[config.mk]
export PLATFORM = ihp-sg13g2
export DESIGN_NAME = branch_hazard_ctrl
export DESIGN_NICKNAME = d
export VERILOG_FILES = /design/src/rtl/pipe_ctrl_pkg.sv /design/src/rtl/hazard_need.sv /design/src/rtl/branch_hazard_ctrl.sv
export SDC_FILE = /design/constraint.sdc
export NUM_CORES = 1
export LEC_CHECK = 0
export BUFFER_PORTS_ARGS = -buffer_cell sg13g2_buf_2
export CAP_MARGIN = 15
export CORE_UTILIZATION = 45
export DETAILED_ROUTE_END_ITERATION = 8
export PLACE_DENSITY = 0.68
export SYNTH_ARGS = -nofsm -noshare
export SYNTH_HDL_FRONTEND = slang
export SYNTH_HIERARCHICAL = 1
export SYNTH_SLANG_ARGS = --single-unit
[constraint.sdc]
create_clock -name clk -period 2.23 [get_ports clk]
set_input_delay 0.223 -clock clk [delete_from_list [all_inputs] [get_ports clk]]
set_output_delay 0.223 -clock clk [all_outputs]
set_load 0.01 [all_outputs]
[src/rtl/pipe_ctrl_pkg.sv]
// Shared definitions for the pipeline stall/flush control logic.
//   ctrl_state_e : front-end controller state (RUN / STALL)
//   REG_ZERO     : hard-wired zero register, never a hazard source
//   CNT_W_DEF    : default width of the debug counters
//   need_max     : larger of two stall requirements
package pipe_ctrl_pkg;

    typedef enum logic {
        RUN   = 1'b0,
        STALL = 1'b1
    } ctrl_state_e;

    localparam logic [4:0]  REG_ZERO  = 5'd0;
    localparam int unsigned CNT_W_DEF = 16;

    function automatic logic [1:0] need_max(input logic [1:0] a, input logic [1:0] b);
        return (a > b) ? a : b;
    endfunction

endpackage

[src/rtl/hazard_need.sv]
// Combinational stall requirement for the instruction in ID.
// Ports:
//   if_id_rs/if_id_rt        : source registers of the instruction in ID
//   I_type                   : instruction does not read rt (branches always do)
//   branch/jump              : ID instruction class (jump wins if both are set)
//   id_ex_rd/_regwrite/_memread : producer in EX
//   ex_mem_rd/_memread       : producer in MEM
//   need                     : stall cycles required before ID may proceed (0..3)
module hazard_need
    import pipe_ctrl_pkg::*;
#(
    parameter int unsigned ALU_BR_STALL = 1,
    parameter int unsigned LD_BR_STALL  = 2
) (
    input  logic [4:0] if_id_rs,
    input  logic [4:0] if_id_rt,
    input  logic       I_type,
    input  logic       branch,
    input  logic       jump,
    input  logic [4:0] id_ex_rd,
    input  logic       id_ex_regwrite,
    input  logic       id_ex_memread,
    input  logic [4:0] ex_mem_rd,
    input  logic       ex_mem_memread,
    output logic [1:0] need
);

    logic is_branch;
    logic reads_rt;
    logic id_ex_hit;
    logic ex_mem_hit;

    always_comb begin
        // A jump+branch combination is handled as a plain jump.
        is_branch  = branch & ~jump;
        reads_rt   = is_branch | ~I_type;

        id_ex_hit  = (id_ex_rd != REG_ZERO) &&
                     ((id_ex_rd == if_id_rs) || (reads_rt && (id_ex_rd == if_id_rt)));
        ex_mem_hit = (ex_mem_rd != REG_ZERO) &&
                     ((ex_mem_rd == if_id_rs) || (reads_rt && (ex_mem_rd == if_id_rt)));

        need = 2'd0;
        if (is_branch) begin
            if (id_ex_memread && id_ex_hit)
                need = need_max(need, 2'(LD_BR_STALL));
            if (id_ex_regwrite && !id_ex_memread && id_ex_hit)
                need = need_max(need, 2'(ALU_BR_STALL));
            if (ex_mem_memread && ex_mem_hit)
                need = need_max(need, 2'd1);
        end else begin
            if (id_ex_memread && id_ex_hit)
                need = need_max(need, 2'd1);
        end
    end

endmodule

[src/rtl/branch_hazard_ctrl.sv]
// Front-end stall/flush controller for a 5-stage pipeline with branches
// resolved in ID. Holds PC and IF/ID until the operands needed in ID can be
// forwarded, inserts ID/EX bubbles meanwhile, and squashes the fetched
// instruction on taken branches and jumps.
// Ports:
//   clk, reset (sync, active-high)
//   ID instruction info, EX/MEM producer info (see hazard_need)
//   pc_write, if_id_write, id_ex_bubble, if_id_flush : pipeline controls
//   stalling     : controller is in the STALL state
//   stall_cycles : saturating count of cycles with pc_write low
//   flush_count  : saturating count of IF/ID flushes
module branch_hazard_ctrl
    import pipe_ctrl_pkg::*;
#(
    parameter int unsigned ALU_BR_STALL = 1,
    parameter int unsigned LD_BR_STALL  = 2,
    parameter int unsigned CNT_W        = CNT_W_DEF
) (
    input  logic             clk,
    input  logic             reset,
    input  logic [4:0]       if_id_rs,
    input  logic [4:0]       if_id_rt,
    input  logic             I_type,
    input  logic             branch,
    input  logic             jump,
    input  logic             branch_taken,
    input  logic [4:0]       id_ex_rd,
    input  logic             id_ex_regwrite,
    input  logic             id_ex_memread,
    input  logic [4:0]       ex_mem_rd,
    input  logic             ex_mem_memread,
    output logic             pc_write,
    output logic             if_id_write,
    output logic             id_ex_bubble,
    output logic             if_id_flush,
    output logic             stalling,
    output logic [CNT_W-1:0] stall_cycles,
    output logic [CNT_W-1:0] flush_count
);

    ctrl_state_e      state_q, state_d;
    logic [1:0]       rem_q, rem_d;
    logic [CNT_W-1:0] stall_cnt_q, stall_cnt_d;
    logic [CNT_W-1:0] flush_cnt_q, flush_cnt_d;
    logic [1:0]       need;

    hazard_need #(
        .ALU_BR_STALL(ALU_BR_STALL),
        .LD_BR_STALL (LD_BR_STALL)
    ) u_need (
        .if_id_rs      (if_id_rs),
        .if_id_rt      (if_id_rt),
        .I_type        (I_type),
        .branch        (branch),
        .jump          (jump),
        .id_ex_rd      (id_ex_rd),
        .id_ex_regwrite(id_ex_regwrite),
        .id_ex_memread (id_ex_memread),
        .ex_mem_rd     (ex_mem_rd),
        .ex_mem_memread(ex_mem_memread),
        .need          (need)
    );

    always_comb begin
        state_d      = state_q;
        rem_d        = rem_q;
        pc_write     = 1'b1;
        if_id_write  = 1'b1;
        id_ex_bubble = 1'b0;
        if_id_flush  = 1'b0;
        stalling     = 1'b0;

        // Outputs read as idle while reset is held, even mid-stall.
        if (!reset) begin
            unique case (state_q)
                RUN: begin
                    if (need == 2'd0) begin
                        if_id_flush = jump | (branch & branch_taken);
                    end else begin
                        pc_write     = 1'b0;
                        if_id_write  = 1'b0;
                        id_ex_bubble = 1'b1;
                        // The RUN cycle itself is the first stall cycle.
                        if (need > 2'd1) begin
                            state_d = STALL;
                            rem_d   = need - 2'd1;
                        end
                    end
                end
                STALL: begin
                    pc_write     = 1'b0;
                    if_id_write  = 1'b0;
                    id_ex_bubble = 1'b1;
                    stalling     = 1'b1;
                    if (rem_q <= 2'd1) begin
                        state_d = RUN;
                        rem_d   = 2'd0;
                    end else begin
                        rem_d   = rem_q - 2'd1;
                    end
                end
                default: begin
                    state_d = RUN;
                    rem_d   = 2'd0;
                end
            endcase
        end

        stall_cnt_d = stall_cnt_q;
        if (!pc_write && (stall_cnt_q != '1))
            stall_cnt_d = stall_cnt_q + CNT_W'(1);

        flush_cnt_d = flush_cnt_q;
        if (if_id_flush && (flush_cnt_q != '1))
            flush_cnt_d = flush_cnt_q + CNT_W'(1);
    end

    always_ff @(posedge clk) begin
        if (reset) begin
            state_q     <= RUN;
            rem_q       <= '0;
            stall_cnt_q <= '0;
            flush_cnt_q <= '0;
        end else begin
            state_q     <= state_d;
            rem_q       <= rem_d;
            stall_cnt_q <= stall_cnt_d;
            flush_cnt_q <= flush_cnt_d;
        end
    end

    assign stall_cycles = stall_cnt_q;
    assign flush_count  = flush_cnt_q;

endmodule

# --- Word level (Yosys, flattened, before mapping) ---
# Cells that the tools add are included.
classes:
  n_eq_ne: 8
  addsub: 4
  n_bitwise: 7
  muxes: 28
  magnitude_cmp: 4
  n_reduce_logical: 18
op_table:
  columns: ["operator", "n"]
  rows:
  - ["16-bit by 1-bit adder with 16-bit output (second input constant)", 2]
  - ["16-bit inequality test (second input constant)", 2]
  - ["2-bit two-way mux", 11]
  - ["5-bit == test", 4]
  - ["1-bit two-way mux", 13]
  - ["1-bit logical AND", 10]
  - ["5-bit nonzero test", 2]
  - ["2-bit by 1-bit > comparator with 1-bit output (second input constant)", 3]
  - ["1-bit case mux with 2 select lines", 3]
  - ["2-bit inequality test (second input constant)", 2]
  - ["2-bit case mux with 2 select lines", 1]
  - ["2-bit by 1-bit subtractor with 2-bit output (second input constant)", 2]
  - ["1-bit NOT", 3]
  - ["1-bit AND", 2]
  - ["2-bit by 1-bit less-or-equal comparator with 1-bit output (second input constant)", 1]
  - ["1-bit logical NOT", 2]
  - ["2-bit logical NOT", 1]
  - ["1-bit logical OR", 2]
  - ["1-bit bitwise OR", 2]
  - ["2-bit AND reduction", 1]
totals:
  word_cells: 73
  ff_bits: 35

# --- Depth between registers and ports, before layout ---
# Gate-level depths: netlist of the first run.
depth:
  ltp_word: 23
  mapped_depth: 12
  ltp_nobuf: 12

# --- Hierarchy ---
# Netlist of the first run, hierarchy kept.
by_module_without_submodules:
  columns: ["mod", "cells_each", "area_each_um2", "n_inst"]
  rows:
  - ["branch_hazard_ctrl", 204, 3371.2, 1]
  - ["hazard_need", 43, 535.1, 1]

# --- Worst setup path after synthesis of the first run ---
# OpenSTA, ideal clock, no wires.
synth_timing:
  kind: "input -> register"
  startpoint: "input id_ex_rd[0]"
  endpoint: "register flush_cnt_q[6] (netlist: flush_count[6])"
  path_stages: 12
  required_time_ns: 2.108
  slack_ns: 0.445
  t_arrival_ns: 1.663
  n_path_buf: 1
  setup_time_ns: 0.122
  path_cell_list: "xor2_1 -> nor4_2 -> a22oi_1 -> a21oi_2 -> a21o_1 -> a22oi_1 -> nor4_1 -> nand3_1 -> buf_2 -> a21oi_2 -> and3_1 -> mux2_1"
synth_via:
  elab_chain_cells: 20
  word_cells_on_any_way: 24
  cone_classes: "order compare: 2; eq/ne: 2; mux: 12; reduce/logical: 8"
synth_rtl:
  columns: ["element", "line", "source"]
  rows:
  - ["from (decl)", "branch_hazard_ctrl.sv:27", "input logic [4:0] id_ex_rd,"]
  - ["5-bit == test", "hazard_need.sv:39", "((id_ex_rd == if_id_rs) || (reads_rt && (id_ex_rd == if_id_rt)));"]
  - ["1-bit logical AND", "hazard_need.sv:39", null]
  - ["1-bit logical OR", "hazard_need.sv:39", null]
  - ["1-bit logical AND (*)", "hazard_need.sv:38", "id_ex_hit = (id_ex_rd != REG_ZERO) &&"]
  - ["1-bit logical AND", "hazard_need.sv:45, hazard_need.sv:52", null]
  - ["2-bit two-way mux", "hazard_need.sv:45", "if (id_ex_memread && id_ex_hit)"]
  - ["2-bit two-way mux", "hazard_need.sv:44", "if (is_branch) begin"]
  - ["2-bit by 1-bit > comparator with 1-bit output", "pipe_ctrl_pkg.sv:17", "return (a > b) ? a : b;"]
  - ["[... 5 more ...]", null, null]
  - ["2-bit two-way mux", "hazard_need.sv:49", "if (ex_mem_memread && ex_mem_hit)"]
  - ["2-bit two-way mux (*)", "hazard_need.sv:44", null]
  - ["via need[0]", "branch_hazard_ctrl.sv:45", "logic [1:0] need;"]
  - ["2-bit logical NOT (*)", "branch_hazard_ctrl.sv:77", "if (need == 2'd0) begin"]
  - ["1-bit two-way mux (*)", "branch_hazard_ctrl.sv:77", null]
  - ["1-bit two-way mux (*)", "branch_hazard_ctrl.sv:75", "unique case (state_q)"]
  - ["1-bit two-way mux (*)", "branch_hazard_ctrl.sv:74", "if (!reset) begin"]
  - ["1-bit logical AND (*)", "branch_hazard_ctrl.sv:114", "if (if_id_flush && (flush_cnt_q != '1))"]
  - ["to (signal assigned)", "branch_hazard_ctrl.sv:128", "flush_cnt_q <= flush_cnt_d;"]
  - ["to (decl)", "branch_hazard_ctrl.sv:44", "logic [CNT_W-1:0] flush_cnt_q, flush_cnt_d;"]
# The timed path passes the listed nets; every way through them passes the cells marked *. The select of a mux whose other input is x is not followed.
# A chain may end at the register's enable or synchronous reset.

# --- Worst setup path after layout of the first run ---
layout_timing:
  startpoint: "input id_ex_rd[2]"
  endpoint: "register flush_cnt_q[12] (netlist: flush_count[12])"
# Same word-level chain as after synthesis.

==> impl_metrics.yaml, run 1 <==
global_route:
  overflow: 0
  grt_pass1_vias: 2043
  overall_global_routing_usage_pct: 6.646
  pin_count_of_the_biggest_net_entering_global_routing: 9
  first_pass_grt_wire_length_mm: 12.15
  grt_antenna_before_repair: 0
timing:
  worst_case_clock_skew_ns: 0.002805
  final.period_utilization_pct: 82.77
  worstMarginPinSlew_ns: 0.3182
  max_clock_freq_ghz: 0.5418
  max_slew_margin_pct: 87.31
  final-hold-violation-count: 0
  final_critical_path_time_including_i_o_delays_and_setup_ns: 1.846
  grt_setup_unrepaired: "false"
  final.hold.worst_slack_ns: 0.1591
  timing.final.setup_violations: 0
  layout_setup_ws_ns: 0.3842
  final-max-slew-violation-count: 0
  setup_total_negative_slack_ns: 0
  drv_fanout: 0
power_and_ir_drop:
  static-leakage-power_nw: 236.2
  fin_total_pwr_mw: 1.258
  vdd.ir_drop.worst_uv: 2603
  netSwitchingPower_mw: 0.2054
  power.sequential.fraction_pct: 68.3
  p_sw_share_pct: 16.32
  clock_power_share_pct: 24.0
  power.density_cell_area_nw_per_um2: 256.5
  internal_power_mw: 1.053
  pwr-share-comb_pct: 7.8
floorplanning:
  initial_core_util_pct: 46.48
  std_cell_rows: 24
  nWellTaps: 0
  die_footprint_um2: 16430
  pin_count: 66
  core-area_um2: 8404
  die_height_um: 128.2
  die_w_um: 128.2
layout:
  antenna_cells_inserted: 0
  flow.area_growth_from_synthesis_pct: 25.59
  layout.cells.non_filler: 362
  fin_nets: 388
  post_route_cells_drive_above_1_share_pct: 21.82
  core_occupancy_in_the_finished_layout_pct: 58.38
  layout.filler_cells: 479
  stdcell_area_um2: 4906
placement:
  place_congestion: 0.5354
  placed_cell_count: 348
  post_place_worst_slack_ns: 0.1687
  post-dp-hpwl_mm: 6.056
  post_dp_cell_area_um2: 4748
  io_buffers: 65
synthesis:
  synthesis.instances: 247
  synth.lib_cells_used.distinct: 31
  seq_total_area_yosys_pct: 43.89
  synthesis.yosys.warnings: 4
  yosys_register_bits: 35
  post_synth.cell_area_avg_um2: 15.82
  ys.flop_type: "dfrbpq_1"
  synth.cell_area_um2: 3906
worst_setup_path:
  slowest_stage_cell_cp: "nor4_1"
  worst_r2r_dst: "stall_cycles[3]$_SDFFE_PP0P_"
  data_arrival_time_of_the_critical_path_ns: 1.95
  path_max_fanout: 7
  crit_chain: "buf_2 > xor2_1 > nor4_2 > a22oi_1 > a21oi_2 > a21o_1 > a22oi_1 > nor4_1 > nand3_1 > buf_1 > nor4_1 > xnor2_1 > nor2_1"
  worstSetupPathType: "in -> reg"
  critical_path_required_ns: 2.33
  cp_top_family: "simple AND/OR/NAND/NOR gates"
  crit_path_max_incr_delay_ns: 0.23
  ff2ff_path_depth: 5
  start_kind: "primary input"
  end_kind: "register"
  worstReg2RegStart: "stall_cycles[1]$_SDFFE_PP0P_"
  cp_num_buf_inv: 2
  reg2reg_setup_slack_ns: 0.85
route:
  wl_per_cell_um: 20.49
  vias_per_cell: 5.323
  routed_wl_mm: 7.419
  drt_first_pass_iters: 4
  vias: 1927
  remaining_drc_errors: 0
  initialDrtViolationCount: 93
  ant_nets: 0
clocking:
  clock_sinks: 35
  clock_latency_ns: 0.22
  clockBufferDepth: 2
  tritoncts: "done"
  post_cts_resize_count: 0
  clk_transition_reported_paths_ns: 0.04
  htree_num_levels: 3
  tritoncts.num_buffers: 9
  cts.repair_timing.setup_buffer_count: 0
  cts_hold_repair.buffers: 0
  cts.root.buffer_cell: "buf_4"
hold_path:
  hold_start: "reset"
  min_delay_path_depth: 2
  worst_min_delay_path_category: "in -> reg"
  worst_hold_path.endpoint: "flush_count[9]$_SDFFE_PP0P_"
run:
  timing.max_cap.violations: 0
status:
  status: "finished, final reports clean"
-- worst max path at each step --
stage | slack (ns) | startpoint | cells after the start | end
final | 0.38 | id_ex_rd[2] | 13 | flush_count[12]$_SDFFE_PP0P_
after CTS | 0.40 | id_ex_rd[2] | 13 | flush_count[12]$_SDFFE_PP0P_
after floorplan | 0.45 | id_ex_rd[0] | 12 | flush_count[6]$_SDFFE_PP0P_
after global routing | 0.21 | id_ex_rd[2] | 13 | flush_count[12]$_SDFFE_PP0P_
after detailed placement | 0.17 | id_ex_rd[2] | 13 | flush_count[12]$_SDFFE_PP0P_
after global placement | 0.22 | jump | 12 | stall_cycles[3]$_SDFFE_PP0P_
-- kinds of logic (layout without fill, tap and decap cells) --
logic type             Yosys count  after routing  share of synthesized area [%]
AO/OA/AOI/OAI                   37             37                          9.519
flip-flops                      35             35                          43.89
XOR/XNOR                        31             31                          11.52
other                            1             35                         0.1858
buffers and inverters           18             99                          3.019
AND/OR/NAND/NOR                118            118                          28.61
multiplexers                     7              7                          3.251
-- power by group through the flow --
stage / combinational [mW] / clock, mW / sequential (mW)
6_report: 0.0978 / 0.302 / 0.859
5_1_grt: 0.109 / 0.343 / 0.858
4_1_cts: 0.0975 / 0.314 / 0.859
3_5_place_dp: 0.0973 / 0 / 0.869
3_3_place_gp: 0.0959 / 0 / 0.869
2_1_floorplan: 0.0530 / 0 / 0.871
-- layout by cell type (no fill, tap or decap) --
cell and instances:
or3_1 3, mux2_1 7, dfrbpq_1 35, o21ai_1 8, nand2_1 13, buf_4 9, nand2b_1 4, nor3_1 13
or2_1 3, and2_1 4, nor2_1 28, nor4_1 7, nand3_1 14, nand3b_1 2, a21o_1 4, a21oi_1 19
buf_2 65, and4_1 5, xor2_1 22, tiehi 35, a21oi_2 2, a22oi_1 3, a221oi_1 1, nor2b_1 9
and3_1 2, inv_1 17, or4_1 1, buf_1 8, xnor2_1 9, nand4_1 7, nor4_2 3
-- cell usage after synthesis, types with 5 or more instances --
library cell,instances,area share (%)
mux2_1,7,3.3
nand3_1,14,3.3
a21oi_1,19,4.4
inv_1,12,1.7
nor4_1,7,2.0
xor2_1,22,8.2
xnor2_1,9,3.3
nor2b_1,9,2.1
dfrbpq_1,35,44
nand2_1,13,2.4
and4_1,5,1.9
nor2_1,28,5.2
nor3_1,13,3.0
o21ai_1,8,1.9
nand4_1,7,2.0
-- per-layer routing --
| metal | GRT usage (%) | vias to the layer above | part of all wire [%] | routed length [um] |
|---|---|---|---|---|
| Metal1 | - | 1082 | - | - |
| Metal4 | 0 | 0 | 0.70 | 52 |
| Metal2 | 15.89 | 829 | 53 | 3926 |
| Metal3 | 11.20 | 16 | 46 | 3440 |
| Metal5 | 0 | - | 0 | 0 |
-- layout make-up --
class / instances / area [um^2] / area share [%]
clock buffer: 9 / 130.6 / 2.663
clock inverter: 5 / 27.22 / 0.5547
inverter: 12 / 65.32 / 1.331
multi-input combinational: 193 / 2067 / 42.12
sequential: 35 / 1715 / 34.95
tie: 35 / 254.0 / 5.178
timing repair buffer: 73 / 647.7 / 13.20
-- registers in the layout, summed over array words and instances, names as in the netlist --
register,cells
stall_cycles,16
flush_count,16
state_q,1
rem_q,2
(Power assumes the default switching activity.)
==> run 2, diff against run 1 <==
Clock period 2.23 ns to 1.8 ns, I/O delays scaled along.
==> run 2 against run 1 <==
Against the previous run: via count rose by 3.6%; routed wire length increased by 0.98%; sequential power up 23%; sequential share of layout area is 1.4 points lower; global-route usage is essentially flat.
==> impl_metrics.yaml, run 2 (synthesis results as in run 1) <==
worst_setup_path:
  cp_top_family: "buffers and inverters"
  critical_path.most_common_cell: "buf_2"
  start_kind: "primary input"
  critical_path_required_ns: 1.62
  worst_r2r_dst: "stall_cycles[0]$_SDFFE_PP0P_"
  cp_num_buf_inv: 6
  slowest_stage_cell_cp: "nor4_2"
  worstSetupPathDepth: 14
  crit_path_max_incr_delay_ns: 0.15
  crit_chain: "buf_2 > xor2_1 > nor4_2 > a22oi_1 > a21oi_2 > buf_1 > a21oi_1 > a22oi_1 > buf_2 > or3_1 > nand2_2 > inv_1 > buf_1 > buf_2"
  reg2reg_setup_slack_ns: 0.40
  worstReg2RegStart: "stall_cycles[2]$_SDFFE_PP0P_"
  data_arrival_time_of_the_critical_path_ns: 1.48
  worstSetupPathType: "in -> out"
  end_kind: "primary output"
  ff2ff_path_depth: 6
  path_max_fanout: 4
route:
  metal2Wirelength_mm: 3.993
  remaining_drc_errors: 0
  wl_per_cell_um: 19.41
  vias: 1997
  routed_length_on_metal3_mm: 3.408
  ant_nets: 0
  vias_per_cell: 5.174
  routed.top_layer: "Metal4"
  drt_first_pass_iters: 4
  routed_wl_mm: 7.492
  metal4RoutedLength_um: 91
  initialDrtViolationCount: 107
global_route:
  first_pass_grt_wire_length_mm: 12.18
  overall_global_routing_usage_pct: 6.659
  grt_antenna_before_repair: 0
  grt_pass1_vias: 2105
  overflow: 0
  pin_count_of_the_biggest_net_entering_global_routing: 9
power_and_ir_drop:
  fin_total_pwr_mw: 1.573
  static-leakage-power_nw: 222.8
  power.density_cell_area_nw_per_um2: 308.1
  vdd.ir_drop.worst_uv: 2166
layout:
  fin_nets: 412
  stdcell_area_um2: 5106
  layout.filler_cells: 482
  multi_input_comb_area_um2: 2081
  mostFrequentLayoutCells: "buf_2, dfrbpq_1, tiehi"
  antenna_cells_inserted: 0
  flow.area_growth_from_synthesis_pct: 30.70
  seq_area_um2: 1715
  layout.cells.non_filler: 386
  post_route_cells_drive_above_1_share_pct: 21.76
  mostFrequentLayoutCell: "buf_2"
clocking:
  clk_transition_reported_paths_ns: 0.04
  clock_sinks: 35
  post_cts_resize_count: 0
  tritoncts.num_buffers: 9
  cts.repair_timing.setup_buffer_count: 0
  clock_latency_ns: 0.22
  cts_hold_repair.buffers: 0
  clockBufferDepth: 2
  cts.root.buffer_cell: "buf_4"
  tritoncts: "done"
  htree_num_levels: 3
run:
  timing.max_cap.violations: 0
timing:
  timing.final.setup_violations: 0
  final.period_utilization_pct: 92.12
  final-max-slew-violation-count: 0
  worst_case_clock_skew_ns: 0.005648
  max_clock_freq_ghz: 0.6031
  drv_fanout: 0
  final_critical_path_time_including_i_o_delays_and_setup_ns: 1.658
  max_slew_margin_pct: 86.26
  grt_setup_unrepaired: "false"
  final-hold-violation-count: 0
  worstMarginPinSlew_ns: 0.3445
floorplanning:
  core-area_um2: 8404
  die_footprint_um2: 16430
  die_height_um: 128.2
  die_w_um: 128.2
  nWellTaps: 0
  initial_core_util_pct: 46.48
  pin_count: 66
  std_cell_rows: 24
hold_path:
  worst_min_delay_path_category: "in -> reg"
  min_delay_path_depth: 2
  worst_hold_path.endpoint: "rem_q[0]$_SDFFE_PP0P_"
  hold_start: "reset"
status:
  status: "finished, final reports clean"
placement:
  io_buffers: 65
  place_congestion: 0.5518
  post-dp-hpwl_mm: 6.205
  placed_cell_count: 372
  post_dp_cell_area_um2: 4933
run 2: cell types whose count changed in the layout (fill, tap and decap cells not counted):
cell / delta
buf_1: +21
buf_2: +2
buf_4: +1
nand2_1: -1
nand2_2: +1
nor4_1: -1
nor4_2: +1
run 2: area by class of cell:
cell class,count,area share (%)
tie,35,4.975
multi-input combinational,193,40.76
clock buffer,9,2.559
clock inverter,5,0.5330
inverter,12,1.279
timing repair buffer,97,16.31
sequential,35,33.58
run 2: worst max path at each step:
stage	startpoint	end	slack [ns]
floorplan	id_ex_rd[0]	flush_count[6]$_SDFFE_PP0P_	0.06
global placement	id_ex_rd[0]	stall_cycles[11]$_SDFFE_PP0P_	-0.04
detailed placement	id_ex_rd[0]	flush_count[15]$_SDFFE_PP0P_	-0.09
CTS	id_ex_rd[0]	id_ex_bubble	0.12
global route	id_ex_rd[1]	flush_count[2]$_SDFFE_PP0P_	0.003
finish	id_ex_rd[0]	id_ex_bubble	0.14
run 2: through the flow:
step	hold WS, ns	util (%)	setup slack, ns	setup TNS [ns]
3_5_place_dp	0.2933	58.70	-0.09001	-1.098
3_3_place_gp	0.2995	58.70	-0.03555	-0.2534
2_1_floorplan	0.2823	-	0.05833	0
4_1_cts	0.1127	60.58	0.1168	0
6_report	0.1276	60.75	0.1418	0
5_1_grt	0.1182	60.75	0.002806	0
run 2: report_power, final:
| part | internal, mW | switching, mW | total (mW) |
|---|---|---|---|
| clock network | 0.191 | 0.185 | 0.377 |
| logic | 0.0611 | 0.0715 | 0.133 |
| registers | 1.06 | 0.00425 | 1.06 |
run 2: metal layers:
metal,vias to the layer above,global-route usage [%]
Metal5,-,0
Metal3,18,11.04
Metal2,844,16.15
Metal4,0,0
Metal1,1135,-
==> run 3, diff against run 2 <==
Settings changed: CORE_ASPECT_RATIO set to 0.9.
Clock period 1.8 ns to 1.81 ns, I/O delays scaled along.
==> run 3 against run 2 <==
Against the previous run: global-route usage rose by 0.12 points; clock power up 2%; via count up 3.0%; sequential share of layout area is 0.12 points lower; total power about the same; non-clock buffer count grew 4; utilization fell by 0.56 points; worst hold slack got worse by 0.019 ns; register-to-register slack better by 0.02 ns; routed wire length is 4.0% higher; critical path type unchanged; largest power group unchanged.
==> impl_metrics.yaml, run 3 (synthesis results as in run 1) <==
status:
  status: "finished, final reports clean"
clocking:
  htree_num_levels: 3
  clock_latency_ns: 0.22
  clock_sinks: 35
  cts_hold_repair.buffers: 0
  tritoncts.num_buffers: 9
  tritoncts: "done"
  clk_transition_reported_paths_ns: 0.04
  cts.root.buffer_cell: "buf_4"
  clockBufferDepth: 2
power_and_ir_drop:
  static-leakage-power_nw: 234.2
  power.density_cell_area_nw_per_um2: 307.3
  vdd.ir_drop.worst_uv: 2224
route:
  remaining_drc_errors: 0
  ant_nets: 0
  vias: 2057
  routed_wl_mm: 7.790
  drt_first_pass_iters: 4
  vias_per_cell: 5.274
  wl_per_cell_um: 19.97
  initialDrtViolationCount: 135
timing:
  worst_case_clock_skew_ns: 0.005858
  drv_fanout: 0
  grt_setup_unrepaired: "true"
  setup_total_negative_slack_ns: 0
  final.period_utilization_pct: 94.37
  final_critical_path_time_including_i_o_delays_and_setup_ns: 1.708
  final-hold-violation-count: 0
  final.hold.worst_slack_ns: 0.1086
  final-max-slew-violation-count: 0
  timing.final.setup_violations: 0
  max_clock_freq_ghz: 0.5855
  max_slew_margin_pct: 86.97
  worstMarginPinSlew_ns: 0.3268
layout:
  layout.cells.non_filler: 390
  antenna_cells_inserted: 0
  mostFrequentLayoutCell: "buf_2"
  stdcell_area_um2: 5124
  flow.area_growth_from_synthesis_pct: 31.17
  mostFrequentLayoutCells: "buf_2, dfrbpq_1, tiehi"
  post_route_cells_drive_above_1_share_pct: 21.28
  fin_nets: 416
worst_setup_path:
  path_max_fanout: 5
  end_kind: "primary output"
  crit_path_max_incr_delay_ns: 0.15
  worstSetupPathType: "in -> out"
  critical_path_required_ns: 1.63
  slowest_stage_cell_cp: "nor4_2"
  crit_chain: "buf_2 > xor2_1 > nor4_2 > a22oi_1 > a21oi_2 > buf_1 > nand2_1 > a22oi_1 > buf_2 > or3_1 > nand2_2 > inv_1 > buf_1 > buf_2"
  start_kind: "primary input"
  critical_path.most_common_cell: "buf_2"
  data_arrival_time_of_the_critical_path_ns: 1.53
global_route:
  overflow: 0
  first_pass_grt_wire_length_mm: 12.75
  use_metal2_pct: 17.00
  grt_most_used_layer: "Metal2"
  grt_pass1_vias: 2144
  overall_global_routing_usage_pct: 6.776
  grt_antenna_before_repair: 0
  pin_count_of_the_biggest_net_entering_global_routing: 9
  global_route.usage.metal3_pct: 10.71
  grt_util_metal4_pct: 0.08415
floorplanning:
  core-area_um2: 8513
  std_cell_rows: 23
  pin_count: 66
  die_height_um: 123.4
  nWellTaps: 0
  die_footprint_um2: 16440
  initial_core_util_pct: 45.89
  die_w_um: 133.2
placement:
  placed_cell_count: 374
  post-dp-hpwl_mm: 6.270
  post_dp_cell_area_um2: 4946
  io_buffers: 65
  place_congestion: 0.5463
run:
  timing.max_cap.violations: 0
hold_path:
  worst_min_delay_path_category: "in -> reg"
[run 3: final timing paths]
path	start	end	slack, ns	cells after the start
hold reg to reg	stall_cycles[12]$_SDFFE_PP0P_	stall_cycles[12]$_SDFFE_PP0P_	0.31	2
hold / removal	reset	rem_q[0]$_SDFFE_PP0P_	0.11	2
setup reg to reg	stall_cycles[2]$_SDFFE_PP0P_	stall_cycles[0]$_SDFFE_PP0P_	0.42	6
setup / recovery	id_ex_rd[1]	id_ex_bubble	0.10	14
[run 3: repair_timing]
item / CTS / global route
hold endpoints to repair: 0 / 0
setup endpoints to repair: 0 / 15
resized for setup: 0 / 2
setup buffers: 0 / 2
[run 3: report_power, final]
group	internal [mW]	total (mW)	switching, mW
Clock	0.190	0.384	0.194
Combinational	0.0612	0.133	0.0713
Sequential	1.05	1.06	0.00431
Total	1.31	1.57	0.269
[run 3: cell type report]
type | count | area [um^2]
Clock buffer | 9 | 130.6
Clock inverter | 5 | 27.22
Fill cell | 466 | 3389
Inverter | 12 | 65.32
Multi-Input combinational cell | 193 | 2070
Sequential cell | 35 | 1715
Tie cell | 35 | 254.0
Timing Repair Buffer | 101 | 861.8
[run 3: stage by stage]
stage               total power [mW]  setup WS [ns]  utilization (%)
finish                         1.575         0.1020            60.19
floorplan                      1.138        0.06733                -
global route                   1.638       -0.03930            60.19
global placement               1.198       -0.07640            58.10
detailed placement             1.201        -0.1377            58.10
CTS                            1.584        0.02960            59.95
[run 3: worst max-delay path: cells and delay by family]
kind	cells	cell delay (ns)
AND/OR/NAND/NOR	4	0.43
XOR/XNOR	1	0.11
AO/OA/AOI/OAI	3	0.29
buffers and inverters	6	0.49
[run 3: layer usage]
metal	wire, um	up-vias
Metal1	-	1140
Metal2	4313	891
Metal3	3385	26
Metal4	91	0
Metal5	0	-
